**src/rtl/instruction_controller_if.sv**
```systemverilog
// Instruction-issue / datapath-control bundle between the host stage and instruction_controller.
// The controller takes the slave side; whoever supplies instructions takes the master side.
interface instruction_controller_if;
  logic        s;
  logic        load;
  logic [15:0] in;
  logic        w;
  logic        illegal;
  logic [2:0]  readnum;
  logic [2:0]  writenum;
  logic        write;
  logic        vsel;
  logic        loada;
  logic        loadb;
  logic        loadc;
  logic        loads;
  logic        asel;
  logic        bsel;
  logic [1:0]  shift;
  logic [1:0]  ALUop;
  logic [15:0] sximm5;
  logic [15:0] sximm8;

  modport master (
    output s, load, in,
    input  w, illegal, readnum, writenum, write, vsel, loada, loadb, loadc, loads,
           asel, bsel, shift, ALUop, sximm5, sximm8
  );

  modport slave (
    input  s, load, in,
    output w, illegal, readnum, writenum, write, vsel, loada, loadb, loadc, loads,
           asel, bsel, shift, ALUop, sximm5, sximm8
  );
endinterface

```
**src/rtl/instruction_controller.sv**
```systemverilog
// Instruction register, decoder and Moore sequencer driving the register file and ALU stage.
// Control outputs are registered from the next state/IR so they are glitch-free Moore values.
module instruction_controller (
  input  logic                      clk,
  input  logic                      reset,
  instruction_controller_if.slave   bus
);

  typedef enum logic [2:0] {
    WAIT      = 3'd0,
    DECODE    = 3'd1,
    WRITE_IMM = 3'd2,
    GET_A     = 3'd3,
    GET_B     = 3'd4,
    ALU       = 3'd5,
    WRITE_REG = 3'd6
  } state_t;

  typedef struct packed {
    logic       w;
    logic       illegal;
    logic       write;
    logic       vsel;
    logic       loada;
    logic       loadb;
    logic       loadc;
    logic       loads;
    logic       asel;
    logic       bsel;
    logic [1:0] shift;
    logic [1:0] aluop;
    logic [2:0] readnum;
    logic [2:0] writenum;
  } ctl_t;

  state_t      state, state_nxt;
  logic [15:0] ir, ir_nxt;
  ctl_t        ctl;

  function automatic logic is_legal(input logic [15:0] i);
    case ({i[15:13], i[12:11]})
      5'b110_10, 5'b110_00,
      5'b101_00, 5'b101_01, 5'b101_10, 5'b101_11: is_legal = 1'b1;
      default:                                    is_legal = 1'b0;
    endcase
  endfunction

  function automatic ctl_t decode(input state_t st, input logic [15:0] i);
    ctl_t c;
    c = '0;
    case (st)
      WAIT:      c.w = 1'b1;
      DECODE:    c.illegal = !is_legal(i);
      WRITE_IMM: begin
        c.write    = 1'b1;
        c.vsel     = 1'b1;
        c.writenum = i[10:8];
      end
      GET_A: begin
        c.loada   = 1'b1;
        c.readnum = i[10:8];
      end
      GET_B: begin
        c.loadb   = 1'b1;
        c.readnum = i[2:0];
      end
      ALU: begin
        c.shift = i[4:3];
        // MOV reg passes B straight through, so the ALU is forced to ADD with A zeroed
        c.aluop = (i[15:13] == 3'b110) ? 2'b00 : i[12:11];
        c.asel  = (i[15:13] == 3'b101) && (i[12:11] != 2'b11);
        if ((i[15:13] == 3'b101) && (i[12:11] == 2'b01)) c.loads = 1'b1;
        else                                             c.loadc = 1'b1;
      end
      WRITE_REG: begin
        c.write    = 1'b1;
        c.writenum = i[7:5];
      end
      default: c = '0;
    endcase
    return c;
  endfunction

  always_comb begin
    state_nxt = state;
    ir_nxt    = ir;
    case (state)
      WAIT: begin
        if (bus.load) ir_nxt = bus.in;
        if (bus.s)    state_nxt = DECODE;
      end
      DECODE: begin
        if (!is_legal(ir))                                    state_nxt = WAIT;
        else if (ir[15:13] == 3'b110 && ir[12:11] == 2'b10)   state_nxt = WRITE_IMM;
        else if (ir[15:13] == 3'b110 || ir[12:11] == 2'b11)   state_nxt = GET_B;
        else                                                  state_nxt = GET_A;
      end
      WRITE_IMM: state_nxt = WAIT;
      GET_A:     state_nxt = GET_B;
      GET_B:     state_nxt = ALU;
      ALU: begin
        if (ir[15:13] == 3'b101 && ir[12:11] == 2'b01) state_nxt = WAIT;
        else                                           state_nxt = WRITE_REG;
      end
      WRITE_REG: state_nxt = WAIT;
      default:   state_nxt = WAIT;
    endcase
  end

  always_ff @(posedge clk) begin
    if (reset) begin
      state <= WAIT;
      ir    <= '0;
      ctl   <= decode(WAIT, 16'h0000);
    end else begin
      state <= state_nxt;
      ir    <= ir_nxt;
      ctl   <= decode(state_nxt, ir_nxt);
    end
  end

  assign bus.w        = ctl.w;
  assign bus.illegal  = ctl.illegal;
  assign bus.write    = ctl.write;
  assign bus.vsel     = ctl.vsel;
  assign bus.loada    = ctl.loada;
  assign bus.loadb    = ctl.loadb;
  assign bus.loadc    = ctl.loadc;
  assign bus.loads    = ctl.loads;
  assign bus.asel     = ctl.asel;
  assign bus.bsel     = ctl.bsel;
  assign bus.shift    = ctl.shift;
  assign bus.ALUop    = ctl.aluop;
  assign bus.readnum  = ctl.readnum;
  assign bus.writenum = ctl.writenum;
  assign bus.sximm5   = {{11{ir[4]}}, ir[4:0]};
  assign bus.sximm8   = {{8{ir[7]}}, ir[7:0]};

endmodule

```
**src/flat_wrapper.sv**
```systemverilog
// flat-port wrapper written by rule: the top's interface ports become plain ports
module instruction_controller_flat 
  (clk, reset, bus_s, bus_load, bus_in, bus_w, bus_illegal, bus_readnum, bus_writenum, bus_write, bus_vsel, bus_loada, bus_loadb, bus_loadc, bus_loads, bus_asel, bus_bsel, bus_shift, bus_ALUop, bus_sximm5, bus_sximm8);
  instruction_controller_if bus_i ();
  input  logic clk;
  input  logic reset;
  input wire logic [$bits(bus_i.s)-1:0] bus_s;
  input wire logic [$bits(bus_i.load)-1:0] bus_load;
  input wire logic [$bits(bus_i.in)-1:0] bus_in;
  output wire logic [$bits(bus_i.w)-1:0] bus_w;
  output wire logic [$bits(bus_i.illegal)-1:0] bus_illegal;
  output wire logic [$bits(bus_i.readnum)-1:0] bus_readnum;
  output wire logic [$bits(bus_i.writenum)-1:0] bus_writenum;
  output wire logic [$bits(bus_i.write)-1:0] bus_write;
  output wire logic [$bits(bus_i.vsel)-1:0] bus_vsel;
  output wire logic [$bits(bus_i.loada)-1:0] bus_loada;
  output wire logic [$bits(bus_i.loadb)-1:0] bus_loadb;
  output wire logic [$bits(bus_i.loadc)-1:0] bus_loadc;
  output wire logic [$bits(bus_i.loads)-1:0] bus_loads;
  output wire logic [$bits(bus_i.asel)-1:0] bus_asel;
  output wire logic [$bits(bus_i.bsel)-1:0] bus_bsel;
  output wire logic [$bits(bus_i.shift)-1:0] bus_shift;
  output wire logic [$bits(bus_i.ALUop)-1:0] bus_ALUop;
  output wire logic [$bits(bus_i.sximm5)-1:0] bus_sximm5;
  output wire logic [$bits(bus_i.sximm8)-1:0] bus_sximm8;
  assign bus_i.s = bus_s;
  assign bus_i.load = bus_load;
  assign bus_i.in = bus_in;
  assign bus_w = bus_i.w;
  assign bus_illegal = bus_i.illegal;
  assign bus_readnum = bus_i.readnum;
  assign bus_writenum = bus_i.writenum;
  assign bus_write = bus_i.write;
  assign bus_vsel = bus_i.vsel;
  assign bus_loada = bus_i.loada;
  assign bus_loadb = bus_i.loadb;
  assign bus_loadc = bus_i.loadc;
  assign bus_loads = bus_i.loads;
  assign bus_asel = bus_i.asel;
  assign bus_bsel = bus_i.bsel;
  assign bus_shift = bus_i.shift;
  assign bus_ALUop = bus_i.ALUop;
  assign bus_sximm5 = bus_i.sximm5;
  assign bus_sximm8 = bus_i.sximm8;
  instruction_controller u_core (.clk(clk), .reset(reset), .bus(bus_i));
endmodule
```
**config.mk**
```make
export PLATFORM = asap7
export DESIGN_NAME = instruction_controller_flat
export DESIGN_NICKNAME = d
export VERILOG_FILES = /design/src/rtl/instruction_controller_if.sv /design/src/rtl/instruction_controller.sv /design/src/flat_wrapper.sv
export SDC_FILE = /design/constraint.sdc
export NUM_CORES = 1
export LEC_CHECK = 0
export BUFFER_PORTS_ARGS = -buffer_cell BUFx4_ASAP7_75t_R
export CORE_UTILIZATION = 52
export CORNER = TC
export DETAILED_ROUTE_END_ITERATION = 10
export HOLD_SLACK_MARGIN = 6.0
export PLACE_DENSITY_LB_ADDON = 0.15
export SLEW_MARGIN = 20
export SYNTH_ARGS = -nofsm -noshare
export SYNTH_HDL_FRONTEND = slang
export SYNTH_SLANG_ARGS = --single-unit
```
**constraint.sdc**
```tcl
# times in ps, capacitances in fF
create_clock -name clk -period 340 [get_ports clk]
set_input_delay 34 -clock clk [delete_from_list [all_inputs] [get_ports clk]]
set_output_delay 34 -clock clk [all_outputs]
set_load 5 [all_outputs]
```
**Yosys cells after proc, flatten, opt, wreduce, memory -nomap -nowiden**

Cells that the tools add are included.

- $add $sub $neg: 0
- Div/mod/pow operators: 0
- Equal/unequal tests: 31
- Bitwise gates (word level): 2
- Shift-type cells: 0
- $mul: 0
- $lt $le $gt $ge: 0
- Muxes and demuxes: 22
- Reduce and logical (&&, ||, !) cells: 14

Operator list:

| kind | number |
|---|---|
| equality test 5 bit, second input constant | 12 |
| 2-to-1 mux 16 bit | 2 |
| equality test 3 bit, second input constant | 9 |
| 2-to-1 mux 3 bit | 5 |
| case mux 3 bit (5 select lines) | 1 |
| 2-to-1 mux 1 bit | 12 |
| case mux 3 bit (2 select lines) | 2 |
| OR reduction 6 bit | 2 |
| equality test 3 x 2 -> 1 bit, second input constant | 3 |
| equality test 3 x 1 -> 1 bit, second input constant | 2 |
| logical NOT 3 bit | 2 |
| OR reduction 2 bit | 3 |
| equality test 2 x 1 -> 1 bit, second input constant | 2 |
| equality test 2 bit, second input constant | 2 |
| logical AND 1 bit | 4 |
| OR reduction 3 bit | 1 |
| != test 2 bit, second input constant | 1 |
| inverter 1 bit | 2 |
| logical NOT 1 bit | 1 |
| logical OR 1 bit | 1 |

- Latch bits: 0
- Memories: 0
- Input port bits: 20
- ROM bits: 0
- RAM bits: 0
- Flip-flop bits (word level): 38
- Word-level logic and storage cells: 84

**Longest topological paths before layout**

Gate-level depths: netlist of run 1.

- Depth in word-level cells: 10
- Mapped depth: 8
- Depth with buffers taken out: 5

**Worst setup path before layout of run 1**

No wires, ideal clock.

- Kind: reg2reg
- Start point: register u_core.state[1]
- End point: register u_core.ctl, in the netlist u_core.bus.writenum[0]
- Arrival time: 241.5 ps
- Slack: 92.9 ps
- Cell stages (with the launch flop): 9
- Cell sequence: DFFHQNx1 > BUFx6f > INVx3 > OR4x1 > BUFx6f > OA21x2 > OA211x2 > BUFx6f > OA21x2

- Word-level cells in the longest chain between the ends: 4
- Elaborated cells between the ends (all ways): 11
- Classes of those cells: 6 x eq/ne; 4 x mux; 1 x reduce/logical

Ends and longest elaborated chain:

| element | line | text |
|---|---|---|
| from (decl) | instruction_controller.sv:36 | `state_t state, state_nxt;` |
| from (signal assigned) | instruction_controller.sv:116 | `state <= state_nxt;` |
| equality test 3 bit, or another cell as far along | instruction_controller.sv:87 | `case (state)` |
| case mux 3 bit (5 select lines) | instruction_controller.sv:87 |  |
| equality test 3 bit or equality test 3 x 2 -> 1 bit (tied branches) | instruction_controller.sv:51 | `case (st)` |
| case mux 3 bit (2 select lines) (*) | instruction_controller.sv:51 |  |
| to (signal assigned) | instruction_controller.sv:114 | `ctl <= decode(WAIT, 16'h0000);` |
| to (signal assigned) | instruction_controller.sv:118 | `ctl <= decode(state_nxt, ir_nxt);` |
| to (decl) | instruction_controller.sv:38 | `ctl_t ctl;` |

Every way passes the cells marked *; elsewhere a longest branch is shown, timed or not.
A chain may end at the register's enable or synchronous reset.

**Worst setup path after layout of run 1**

- Start point: register u_core.state[2]
- End point: register u_core.ctl, in the netlist u_core.bus.loadc

- Word-level cells in the longest chain between the ends: 5
- Elaborated cells between the ends (all ways): 15
- Classes of those cells: 7 x eq/ne; 4 x mux; 1 x bitwise; 3 x reduce/logical

Ends and longest elaborated chain:

| element | line |
|---|---|
| equality test 3 bit, or another cell as far along | instruction_controller.sv:87 |
| case mux 3 bit (5 select lines) or 2-to-1 mux 16 bit (tied branches) | instruction_controller.sv:87 |
| equality test 3 bit, or another cell as far along | instruction_controller.sv:51 |
| inverter 1 bit (no source line) or logical AND 1 bit (tied branches) | -- |
| OR reduction 2 bit (no source line) or 2-to-1 mux 1 bit (tied branches) | -- |

Parallel ways exist; a longest one is shown, timed or not.

==> results, run 1 <==
- The run finished with clean final reports.
- Post-CTS timing repair inserted 0 buffers for setup.
- The switching power as a share of total power is 31.5%.
- The final critical path takes up 81.2% of the cycle.
- The element type at the critical path start is a register.
- In this design, the largest share of critical-path delay is due to flip-flops.
- The overall power consumption is 282 uW.
- The mean routed wirelength per cell is 1.53 um.
- The total clock sinks is 38.
- The share of total power dissipated in sequential elements is 50.2%.
- The leakage power total is 0.0331 uW.
- The worst-case clock buffer depth is 2.
- The H-tree level count is 2.
- Counting every net in the synthesized netlist gives 258.
- The hold buffer count at CTS is 0.
- In the final design database the tool counted between 200 and 300 nets.
- The detail route stage leaves a number of antenna-violating nets equal to 0.
- The endpoint of the worst-slack reg-to-reg timing path is u_core.bus.loadc.
- In this run the mean area of a mapped cell was 0.118 um2.
- The combinational share of power is 25.9%.
- Dividing the detail-routed via count by the number of cells gives a little under 6.
- The total net switching power is 88.6 uW.
- IR analysis of the VDD net gives a maximum drop of 2.11 mV.
- The number of storage elements in the synthesis netlist is 38.
- After Yosys synthesis, full adders, half adders and majority gates account for 0% of the synthesized area.
- Summing every instance area after synthesis gives 28.0 um2.
- The floorplan has 26 rows.
- The startpoint-to-endpoint class of the critical path is reg -> reg.
- The design internal power is 193 uW.
- After routing, the total negative slack on setup checks comes to 0 ps.
- The highest cell delay on the worst timing path is 96 ps.
- After synthesis, the share of flip-flops with an asynchronous set or reset is 0%.
- The top cell types in the final layout, fill and taps aside, are BUFx4 (70), INVx1 (45), DFFHQNx1 (38).
- The wire length of the first global-routing pass is 812 um.
- TritonCTS built the clock tree.
- The effective utilization at floorplan is 54.8%.
- The number of buffers and inverters on the critical path is 1.
- The startpoint of the most critical register-to-register path is u_core.state[2].
- Traced cell by cell, the critical path runs through AND4x1, BUFx3, NAND2x1, OA21x2, NAND2x1, OA21x2.
- The dominant combinational cell family by area after synthesis is simple AND/OR/NAND/NOR gates.
- The chip height is about 9.3 um.
- The relative slew slack is between 70% and 80%.
- Counting instances, the worst hold path has a depth of 2.
- The count of TritonRoute iterations in the first routing pass is 3.
- The final critical path time including I/O delays and setup is 276 ps.
- The detailed router's first-iteration violation count is 26.
- After clock tree synthesis, the clock-pin slew on the worst setup and hold paths is around 37 ps.
- The count of warnings emitted by yosys is 1.
- The die width is 9.34 um.
- The count of final max-slew check failures is 0.
- Leaving out fill and tap cells, the most frequent cell in the layout is BUFx4.
- At the worst endpoint, the required time is about 380 ps.
- At the worst endpoint, the arrival time is 319 ps.
- The xor and xnor area share after synthesis is 0%.
- In the final layout, the share of cells above drive strength 1 is 48.4%.
- The root buffer cell chosen for the clock tree is BUFx2.
- The worst setup path is captured at a register.
- In this run, post-CTS repair resized a total of 0 instances.
- The minimum setup slack among reg-to-reg paths is between 60 and 70 ps.
- Measured in cells, the most critical reg-to-reg path has a length of 6.
- The post-synthesis sequential area ratio is ~40%.
- The number of distinct standard cells referenced by the synthesized netlist is 32.
- The total half-perimeter wirelength after legalization and detailed placement is 405 um.
- The synthesized netlist devotes 16.5% of its cell area to compound gates.
- The launch point of the worst hold path is reset.
- The final route contains 1882 vias.
- In this run the worst path has a maximum fanout of 17.
- Relative to the synthesized area, the layout overhead comes to 20.5%.
- The floorplan step defined a die boundary enclosing 87.3 um2.
- The min-delay analysis places its worst path in the category in -> reg.
- The floorplan step defined a core boundary enclosing ~51 um2.
- The clock share of power is 23.9%.
- The count of max-cap constraint violations is 0.
- The detailed-route DRC error count is 0.
- The path with the worst hold slack has its endpoint at u_core.ir[10].
- The largest net degree at the start of global routing is 18.
- Global routing consumed, over all layers together, slightly above 7% of the routing resources.
- The transition time at the pin with the least slew margin is around 95 ps.
- Summing the areas of all and, or, nand and nor instances in the mapped netlist gives 22.5% of the synthesized area.
- The later pin in the worst-skew pair is clocked with a latency of 53 ps.
- The routed wire length is 496 um.
- For the final database, setup skew stands at 4.94 ps.
- The flip-flop cell with the highest count after synthesis is DFFHQNx1.
- The synthesized instance count is about 240.
- Global routing finished with a remaining overflow of 0.
- At the end of routability-driven placement, the weighted congestion stood at 0.510.
- Setup repair after global routing left no endpoint under its margin.
- The via count of the first global-routing pass came to 1806.
- The total of buffers placed on input and output ports is 70.
- The count of inserted antenna diode cells is 0.
- Counting the buffers created by CTS gives 5.
- The maximum achievable frequency is 3620 MHz.
- The cell with the largest stage delay on the worst path is DFFHQNx1.
- The number of endpoints with negative hold slack in the final report is 0.
- The number of failing setup endpoints in the final timing report is 0.
- Power spread over the standard cell area amounts to 8330 nW/um2.
- 72 I/O pins were placed.
-- sequential cells by signal, indices dropped and copies added, names as in the netlist, 2 cells and up --
signal / cells
u_core.ir: 16
u_core.bus.readnum: 3
u_core.bus.writenum: 3
u_core.state: 3
u_core.bus.ALUop: 2
u_core.bus.shift: 2
-- final cells by class --
class | count | area (um2)
Inverter | 48 | 2.19
Multi-Input combinational cell | 105 | 10.9
Timing Repair Buffer | 73 | 7.41
Tap cell | 52 | 1.52
Tie cell | 1 | 0.0437
Fill cell | 270 | 17.4
Clock inverter | 2 | 0.146
Clock buffer | 6 | 0.481
Sequential cell | 38 | 11.1
-- kinds of logic (layout without fill, tap and decap cells) --
logic type | Yosys count | in the layout
AND/OR/NAND/NOR | 64 | 64
buffers and inverters | 94 | 129
AO/OA/AOI/OAI | 41 | 41
other | 1 | 1
flip-flops | 38 | 38
-- synthesized netlist by cell type, types with 2 or more instances --
library cell / number / area (um2)
INVx1: 45 / 1.97
AND4x1: 3 / 0.306
OR2x2: 12 / 1.05
BUFx3: 2 / 0.175
NOR2x1: 9 / 0.787
AND3x1: 4 / 0.350
AO21x1: 7 / 0.612
OR3x1: 3 / 0.262
NOR3x1: 5 / 0.802
NAND2x1: 12 / 1.05
BUFx6f: 5 / 0.729
AND5x1: 2 / 0.233
AND2x2: 4 / 0.350
OA21x2: 12 / 1.22
OA211x2: 15 / 1.75
BUFx2: 38 / 2.77
OR4x1: 6 / 0.612
DFFHQNx1: 38 / 11.1
OAI22x1: 3 / 0.437
-- power groups by stage --
stage | combinational (uW) | clock [uW] | sequential [uW]
finish | 72.9 | 67.4 | 141
CTS | 73.2 | 68.3 | 141
floorplan | 58.8 | 0 | 146
global placement | 72.9 | 0 | 147
detailed placement | 73.1 | 0 | 147
global route | 75.5 | 71.3 | 142
-- per-layer routing --
layer	global-route usage [%]	share of wire [%]	up-vias	routed length, um
M1	-	-	790	-
M2	14.6	36	925	179
M3	13.6	44	137	220
M4	4.88	15	30	76
M5	2.50	4.0	0	20
M6	0	0	0	0
M7	0	0	-	0
-- worst max path at each step --
stage	start	endpoint	slack (ps)	depth (start not counted)
finish	u_core.state[2]	u_core.bus.loadc	64	6
global route	u_core.state[2]	u_core.bus.loads	54	5
CTS	u_core.state[2]	u_core.bus.loadc	66	6
detailed placement	u_core.state[2]	u_core.bus.ALUop[1]	66	6
global placement	u_core.state[2]	u_core.bus.illegal	71	5
floorplan	u_core.state[1]	u_core.bus.writenum[0]	93	8
-- stage by stage --
step	cells	setup slack (ps)	utilization (%)	area [um2]	hold slack [ps]
2_1_floorplan	238	92.9	-	28.0	53.4
3_3_place_gp	317	70.6	64.8	33.2	64.2
3_5_place_dp	317	65.6	64.8	33.2	63.0
4_1_cts	325	65.8	66.0	33.8	11.0
5_1_grt	325	53.9	66.0	33.8	10.1
6_report	325	63.9	66.0	33.8	12.9
No activity file was read; power rests on OpenSTA's default activity.
==> run 2, diff against run 1 <==
--- a/config.mk
+++ b/config.mk
@@ -6,7 +6,7 @@
 export NUM_CORES = 1
 export LEC_CHECK = 0
 export BUFFER_PORTS_ARGS = -buffer_cell BUFx4_ASAP7_75t_R
-export CORE_UTILIZATION = 52
+export CORE_UTILIZATION = 47
 export CORNER = TC
 export DETAILED_ROUTE_END_ITERATION = 10
 export HOLD_SLACK_MARGIN = 6.0
==> constraint.sdc (replaced) <==
# times in ps, capacitances in fF
create_clock -name clk -period 240 [get_ports clk]
set_input_delay 24 -clock clk [delete_from_list [all_inputs] [get_ports clk]]
set_output_delay 24 -clock clk [all_outputs]
set_load 5 [all_outputs]
==> results, run 2 (synthesis results as in run 1) <==
- The residual antenna-violating net count after detailed routing is 0.
- The final clock skew is 5.03 ps.
- The register with the most flip-flops in the layout has 16 of them.
- The mean routed wirelength per cell is 1.48 um.
- The wire-length estimate of the detail-placed layout is between 400 and 500 um.
- The summed negative setup slack over all endpoints is -1.04 ps.
- The worst-case setup margin in the final layout is -0.628 ps.
- Clock latency on the worst-skew pair, taken at its later pin, is 53 ps.
- The count of final max-slew check failures is 0.
- From synthesis to final layout, the design area changed by 34.0%.
- In the global route stage, M2 resource usage came out at between 10% and 20%.
- The total CTS buffers is 5.
- The sum of overflow across all layers after global routing is 0.
- In this run the core area contains 28 standard-cell rows.
- The H-tree level count is 2.
- For the pin with the worst max-slew slack, the measured transition is between 50 and 60 ps.
- The fraction of the core area covered by cells at the end of the flow is 64.8%.
- The routed wire length is 531 um.
- In the final layout, the multi-input gates occupy ~11 um2.
- Clock tree synthesis selected as its root buffer the cell BUFx2.
- The filler cells instantiated in the layout total between 300 and 400.
- The tool flagged a number of max-cap violations equal to 0.
- The flow ran to the end, but the final reports show violations.
- The floorplan step defined a die boundary enclosing 94.5 um2.
- Counting along the longest clock path gives a buffer depth of 2.
- In the layout the commonest cells are BUFx4 (70), INVx1 (43), DFFHQNx1 (37).
- The repair_antennas step left the layout with diodes totalling 0.
- The via count of the first global-routing pass is between 1.5k and 2k.
- The via total after detailed routing is 2058.
- The arrival time at the worst endpoint is 282 ps.
- The checks that failed: negative setup slack.
- Setup violations remaining at the end of the flow were counted as 2.
- Leaving out fill and tap cells, the most frequent cell in the layout is BUFx4.
- The total clock sinks is 38.
- The chip height is a little under 10 um.
- The relative slew slack is between 80 and 90%.
- The power per unit of standard cell area is 12500 nW/um2.
- The data required time at the worst endpoint is between 200 and 300 ps.
- The worst hold path belongs to the class in -> reg.
- The layer flagged by global routing as most heavily used is M2.
- The peak supply drop is 3.85 mV.
- More flip-flops sit in one register than any other, and that register is u_core.ir.
- Entering global routing, the biggest net connects 20 pins.
- The global-route total usage across every layer is between 7 and 8%.
- The die is 9.72 um wide.
- 72 I/O pins were placed.
- The area of the core region is 58.0 um2.
- Of the available clock period, the critical path in the final layout requires 100%.
- The detailed-route DRC error count is 0.
- Derived from the worst setup path, the maximum achievable clock frequency is approximately 4200 MHz.
- Along the worst path, the maximum fanout reaches 4.
- Setup repair after global routing could not meet its margin everywhere.
- The share of layout cells above drive strength 1 is 55.3%.
- The first global-routing pass estimated 863 um of wire.
- The M3 capacity usage during global routing is between 10% and 20%.
- The kind of capture point of the worst setup path is a register.
- Global routing consumed, on the M4 layer, 2.99% of the routing resources.
- Dividing the detail-routed via count by the number of cells gives 5.72.
- The count of TritonRoute iterations in the first routing pass is 2.
- The routed design could run at a clock period as short as 241 ps.
- On the final layout, the worst hold slack is 14.6 ps.
- The CTS tree is done.
- The number of endpoints with negative hold slack in the final report was 0.
- The routability-driven placement congestion ratio is roughly 0.53.
- The startpoint-to-endpoint class of the critical path is reg -> reg.
- The initial utilization of the core area, before any placement, comes to 48.4%.
- In this run the tool buffered the top-level ports with 70 buffer cells.
- After the last flow step, the layout net total stands at 323.
- STA classifies the critical path startpoint as a register.
- The detailed router's first-iteration violation count is 30.
- In this run the static leakage power is 0.0392 uW.
- The clock input transition at the sequential cells of the worst setup and hold paths is around 38 ps.
- The sequential cell area is 11.1 um2.
run 2: changes by cell type in the layout (fill, tap and decap cells not counted), moves of 2 or more:
cell    before  now
BUFx3        3   21
BUFx2        5   14
BUFx6f       0    3
INVx1       45   43
INVx2        1    3
INVx3        3    1
run 2: through the flow:
| step | cells | cell area [um2] | setup WS (ps) | total power, uW |
|---|---|---|---|---|
| after floorplan | 238 | 28.1 | -7.13 | 291 |
| after global placement | 336 | 34.8 | 0.442 | 320 |
| after detailed placement | 336 | 34.8 | 0.833 | 320 |
| after CTS | 354 | 36.7 | 0.346 | 468 |
| after global routing | 360 | 37.6 | -3.77 | 479 |
| final | 360 | 37.6 | -0.628 | 468 |
run 2: cell type report:
| type | instances | share of cell area, % |
|---|---|---|
| Multi-Input combinational cell | 105 | 29.6 |
| Sequential cell | 38 | 29.5 |
| Timing Repair Buffer | 104 | 27.5 |
| Inverter | 48 | 5.90 |
| Tap cell | 56 | 4.35 |
| Clock buffer | 8 | 2.99 |
| Tie cell | 1 | 0.116 |
run 2: layer usage:
metal	wire length (um)	vias to the layer above
M2	223	1056
M3	246	110
M7	0	-
M1	-	852
M6	0	0
M5	23	0
M4	38	40
run 2: final timing paths:
path	from	endpoint	slack [ps]	cells past startpoint
max	u_core.ir[11]	u_core.bus.writenum[0]	-0.6	5
min	bus_in[1]	u_core.ir[1]	15	4
max reg2reg	u_core.ir[11]	u_core.bus.writenum[0]	-0.6	5
min reg2reg	u_core.ir[3]	u_core.bus.shift[0]	61	2
run 2: critical path, stage by stage, from the launching register on:
cell and delay (ps):
DFFHQNx1 65, OR2x2 31, AND5x2 41, OA211x2 32, OA211x2 35, OA21x2 24
run 2: power breakdown:
| part | total, uW | switching (uW) | leakage, uW | internal [uW] |
|---|---|---|---|---|
| Sequential | 199 | 4.33 | 0.00849 | 195 |
| Combinational | 118 | 61.0 | 0.0293 | 56.8 |
| Clock | 152 | 64.3 | 0.00150 | 87.4 |
run 2: repair_timing:
item | 4_1_cts | 5_1_grt
endpoints found under the setup margin | 3 | 20
pin swaps | 0 | 4
resized for setup | 0 | 6
setup buffers | 1 | 6
endpoints found under the hold margin | 16 | 0
hold buffers | 9 | 0
==> run 3, diff against run 2 <==
--- a/config.mk
+++ b/config.mk
@@ -11,6 +11,7 @@
 export DETAILED_ROUTE_END_ITERATION = 10
 export HOLD_SLACK_MARGIN = 6.0
 export PLACE_DENSITY_LB_ADDON = 0.15
+export REMOVE_ABC_BUFFERS = 1
 export SLEW_MARGIN = 20
 export SYNTH_ARGS = -nofsm -noshare
 export SYNTH_HDL_FRONTEND = slang
==> results, run 3 (synthesis results as in run 1) <==
- Routability-driven placement finished with a final weighted congestion of 0.517.
- The logic depth of the worst setup path including buffers is 5.
- The setup path with the least slack is of type reg -> reg.
- TritonCTS built the clock tree.
- Once the floorplan was initialized, standard cells occupied 48.4% of the core.
- After detailed routing, the total wire length is 516 um.
- Relative to the synthesized area, the layout overhead comes to 29.0%.
- The total clock sinks is 38.
- The capture point of the critical path is u_core.bus.writenum[0].
- The total CTS buffers is 5.
- The minimum setup slack among reg-to-reg paths is 3 ps.
- The top-level I/O count is 72.
- The wire length on M3 is 241 um.
- The peak supply drop is 2.94 mV.
- For this run, the slowest stage of the critical path takes 67 ps.
- After the first detailed-routing iteration, the DRC count stood at 25.
- Measured along the y axis, the die boundary spans 9.72 um.
- After detailed routing, the wire length on M2 is 204 um.
- The die is 9.72 um wide.
- Dividing the detail-routed wire length by the instance count gives 1.46 um.
- In this run the tool buffered the top-level ports with 70 buffer cells.
- The total net switching power is 123 uW.
- In this design, the largest share of critical-path delay is due to compound AO/OA/AOI/OAI gates.
- The overall power consumption is around 400 uW.
- Ranked by flip-flop count, first place goes to u_core.ir.
- The area of the core region is 58.0 um2.
- The final clock skew is 4.32 ps.
- In this run the worst setup path begins at u_core.ir[11].
- The die covers between 90 and 100 um2.
- In this run the deepest clock path goes through 2 buffers.
- Detailed routing placed a total of 47 um of wire on M4.
- CTS built an H-tree with a depth of 2.
- After clock tree synthesis, the clock-pin slew on the worst setup and hold paths is roughly 33 ps.
- In the final design database the tool counted 316 nets.
- The endpoint identified for the worst register-to-register timing path is u_core.bus.writenum[0].
- The HPWL after detailed placement is around 420 um.
- For this run, design rule violations remaining after detail routing come to 0.
- The area of all placed cells without fillers is roughly 36 um2.
- The kind of capture point of the worst setup path is a register.
- The count of max-cap constraint violations is 0.
- OpenSTA, run right after detailed placement, puts the worst setup slack at around 4.1 ps.
- The sum of overflow across all layers after global routing is 0.
- The cell with the largest stage delay on the worst path is DFFHQNx1.
- The sequential cell area is 11.1 um2.
- Across all setup checks in the final design, the least slack found is around 3.4 ps.
- The leakage power total is 0.0367 uW.
- The signal on the critical path passes through OR2x2, AND5x1, OA211x2, OA211x2, OA21x2.
- The wire length of the first global-routing pass is approximately 840 um.
- Entering global routing, the biggest net connects 16 pins.
- The number of buffer and inverter stages on the critical path is 0.
- In this run the cell area measured after placement is 34.7 um2.
- The layout has 310 filler cells.
- The cell repeated most along the worst path is OA211x2.
- The multi-input combinational cells in the finished layout cover a total of 10.9 um2.
- The count of TritonRoute iterations in the first routing pass is 3.
- Setup repair after global routing left no endpoint under its margin.
- The type of the most critical hold path is in -> reg.
- The final critical path time including I/O delays and setup is between 200 and 250 ps.
- The flow ran to the end, and the final reports show no timing, DRC or antenna violations.
- The via density per instance is 5.58.
- The startpoint of the most critical register-to-register path is u_core.ir[11].
- The total number of placement rows is 28.
- For the worst setup path, the data arrival time is 278 ps.
- The count of final max-slew check failures was 0.
- The finished layout holds between 300 and 400 standard cells, fillers aside.
- The worst setup path is launched from a register.
- Headroom to the max-slew limit came out at 75.1%.
- The design internal power is 281 uW.
- The global-route total usage across every layer is 6.82%.
- In the layout the commonest cells are BUFx4 (70), INVx1 (44), DFFHQNx1 (37).
- In this run, flip-flops and latches consume 49.3% of the power.
- The register with the most flip-flops in the layout has 16 of them.
- Setup violations remaining at the end of the flow were counted as 0.
- For this design the ratio of total power to cell area is 11200 nW/um2.
- The via count of the first global-routing pass came to 1952.
- The clock reaches the later pin of the worst-skew pair after 52 ps.
- The buffer type at the clock tree root is BUFx2.
- Cells with a size suffix above 1 make up 53.2% of the layout.
- The most common cell after layout, fill and taps aside is BUFx4.
- The top fanout value on the critical path is 4.
- The switching power as a share of total power is 30.5%.
- The data required time at the worst endpoint is 282 ps.
- The count of inserted antenna diode cells is 0.
- The via total after detailed routing is 1971.
- Once detail routing completed, the nets flagged for antenna violations numbered 0.
- For the pin with the worst max-slew slack, the measured transition is 79.6 ps.
- The combinational share of power is between 20 and 30%.
- The number of endpoints with negative hold slack in the final report is 0.
- The final period utilization is a little over nine tenths.
- The depth of the worst register-to-register path is 5.
- The placed instance count is 334.
- At the end of the flow the core is filled with cells to between 60% and 70%.
- Based on the critical path, the design can be clocked at up to 4230 MHz.
- Of the total power, the clock network draws 22.2%.
-- run 3: power groups by stage --
stage | Combinational, uW | Sequential (uW) | Clock [uW]
3_3_place_gp | 112 | 207 | 0
3_5_place_dp | 112 | 207 | 0
2_1_floorplan | 63.8 | 208 | 0
4_1_cts | 113 | 199 | 90.9
5_1_grt | 120 | 199 | 95.6
6_report | 115 | 199 | 89.4
-- run 3: final cells by class --
| type | count | share of cell area (%) |
|---|---|---|
| Timing Repair Buffer | 97 | 26.7 |
| Clock inverter | 1 | 0.202 |
| Inverter | 48 | 6.09 |
| Tie cell | 1 | 0.121 |
| Sequential cell | 38 | 30.7 |
| Clock buffer | 7 | 1.41 |
| Multi-Input combinational cell | 105 | 30.2 |
| Tap cell | 56 | 4.52 |
-- run 3: metrics by stage --
step,hold slack (ps),setup TNS [ps]
3_3_place_gp,54.1,0
4_1_cts,6.28,0
3_5_place_dp,55.2,0
6_report,9.09,0
5_1_grt,7.49,0
2_1_floorplan,20.9,-3224
-- run 3: timing repair --
action,4_1_cts,5_1_grt
hold buffers,4,5
pin swaps,0,0
setup buffers,0,2
hold endpoints to repair,6,5
endpoints found under the setup margin,1,4
gates cloned,0,0
gates resized for setup,1,1
-- run 3: layer usage --
| metal | global-route usage, % | share of wire (%) | up-vias |
|---|---|---|---|
| M1 | - | - | 838 |
| M3 | 13.4 | 47 | 113 |
| M7 | 0 | 0 | - |
| M4 | 3.75 | 9.1 | 36 |
| M6 | 0 | 0 | 0 |
| M2 | 13.4 | 40 | 984 |
| M5 | 2.77 | 4.7 | 0 |
-- run 3: how the worst min path moves through the flow --
| stage | startpoint | to | slack (ps) | depth (start not counted) |
|---|---|---|---|---|
| floorplan | reset | u_core.bus.vsel | 21 | 1 |
| global placement | reset | u_core.ir[8] | 54 | 2 |
| detailed placement | reset | u_core.ir[8] | 55 | 2 |
| CTS | bus_in[5] | u_core.ir[5] | 6 | 2 |
| global route | reset | u_core.ir[8] | 7 | 3 |
| finish | reset | u_core.ir[8] | 9 | 3 |
-- run 3: worst reg2reg max path, stage by stage, from the launching register on --
cell and delay, ps:
DFFHQNx1 67, OR2x2 31, AND5x1 41, OA211x2 31, OA211x2 32, OA21x2 23
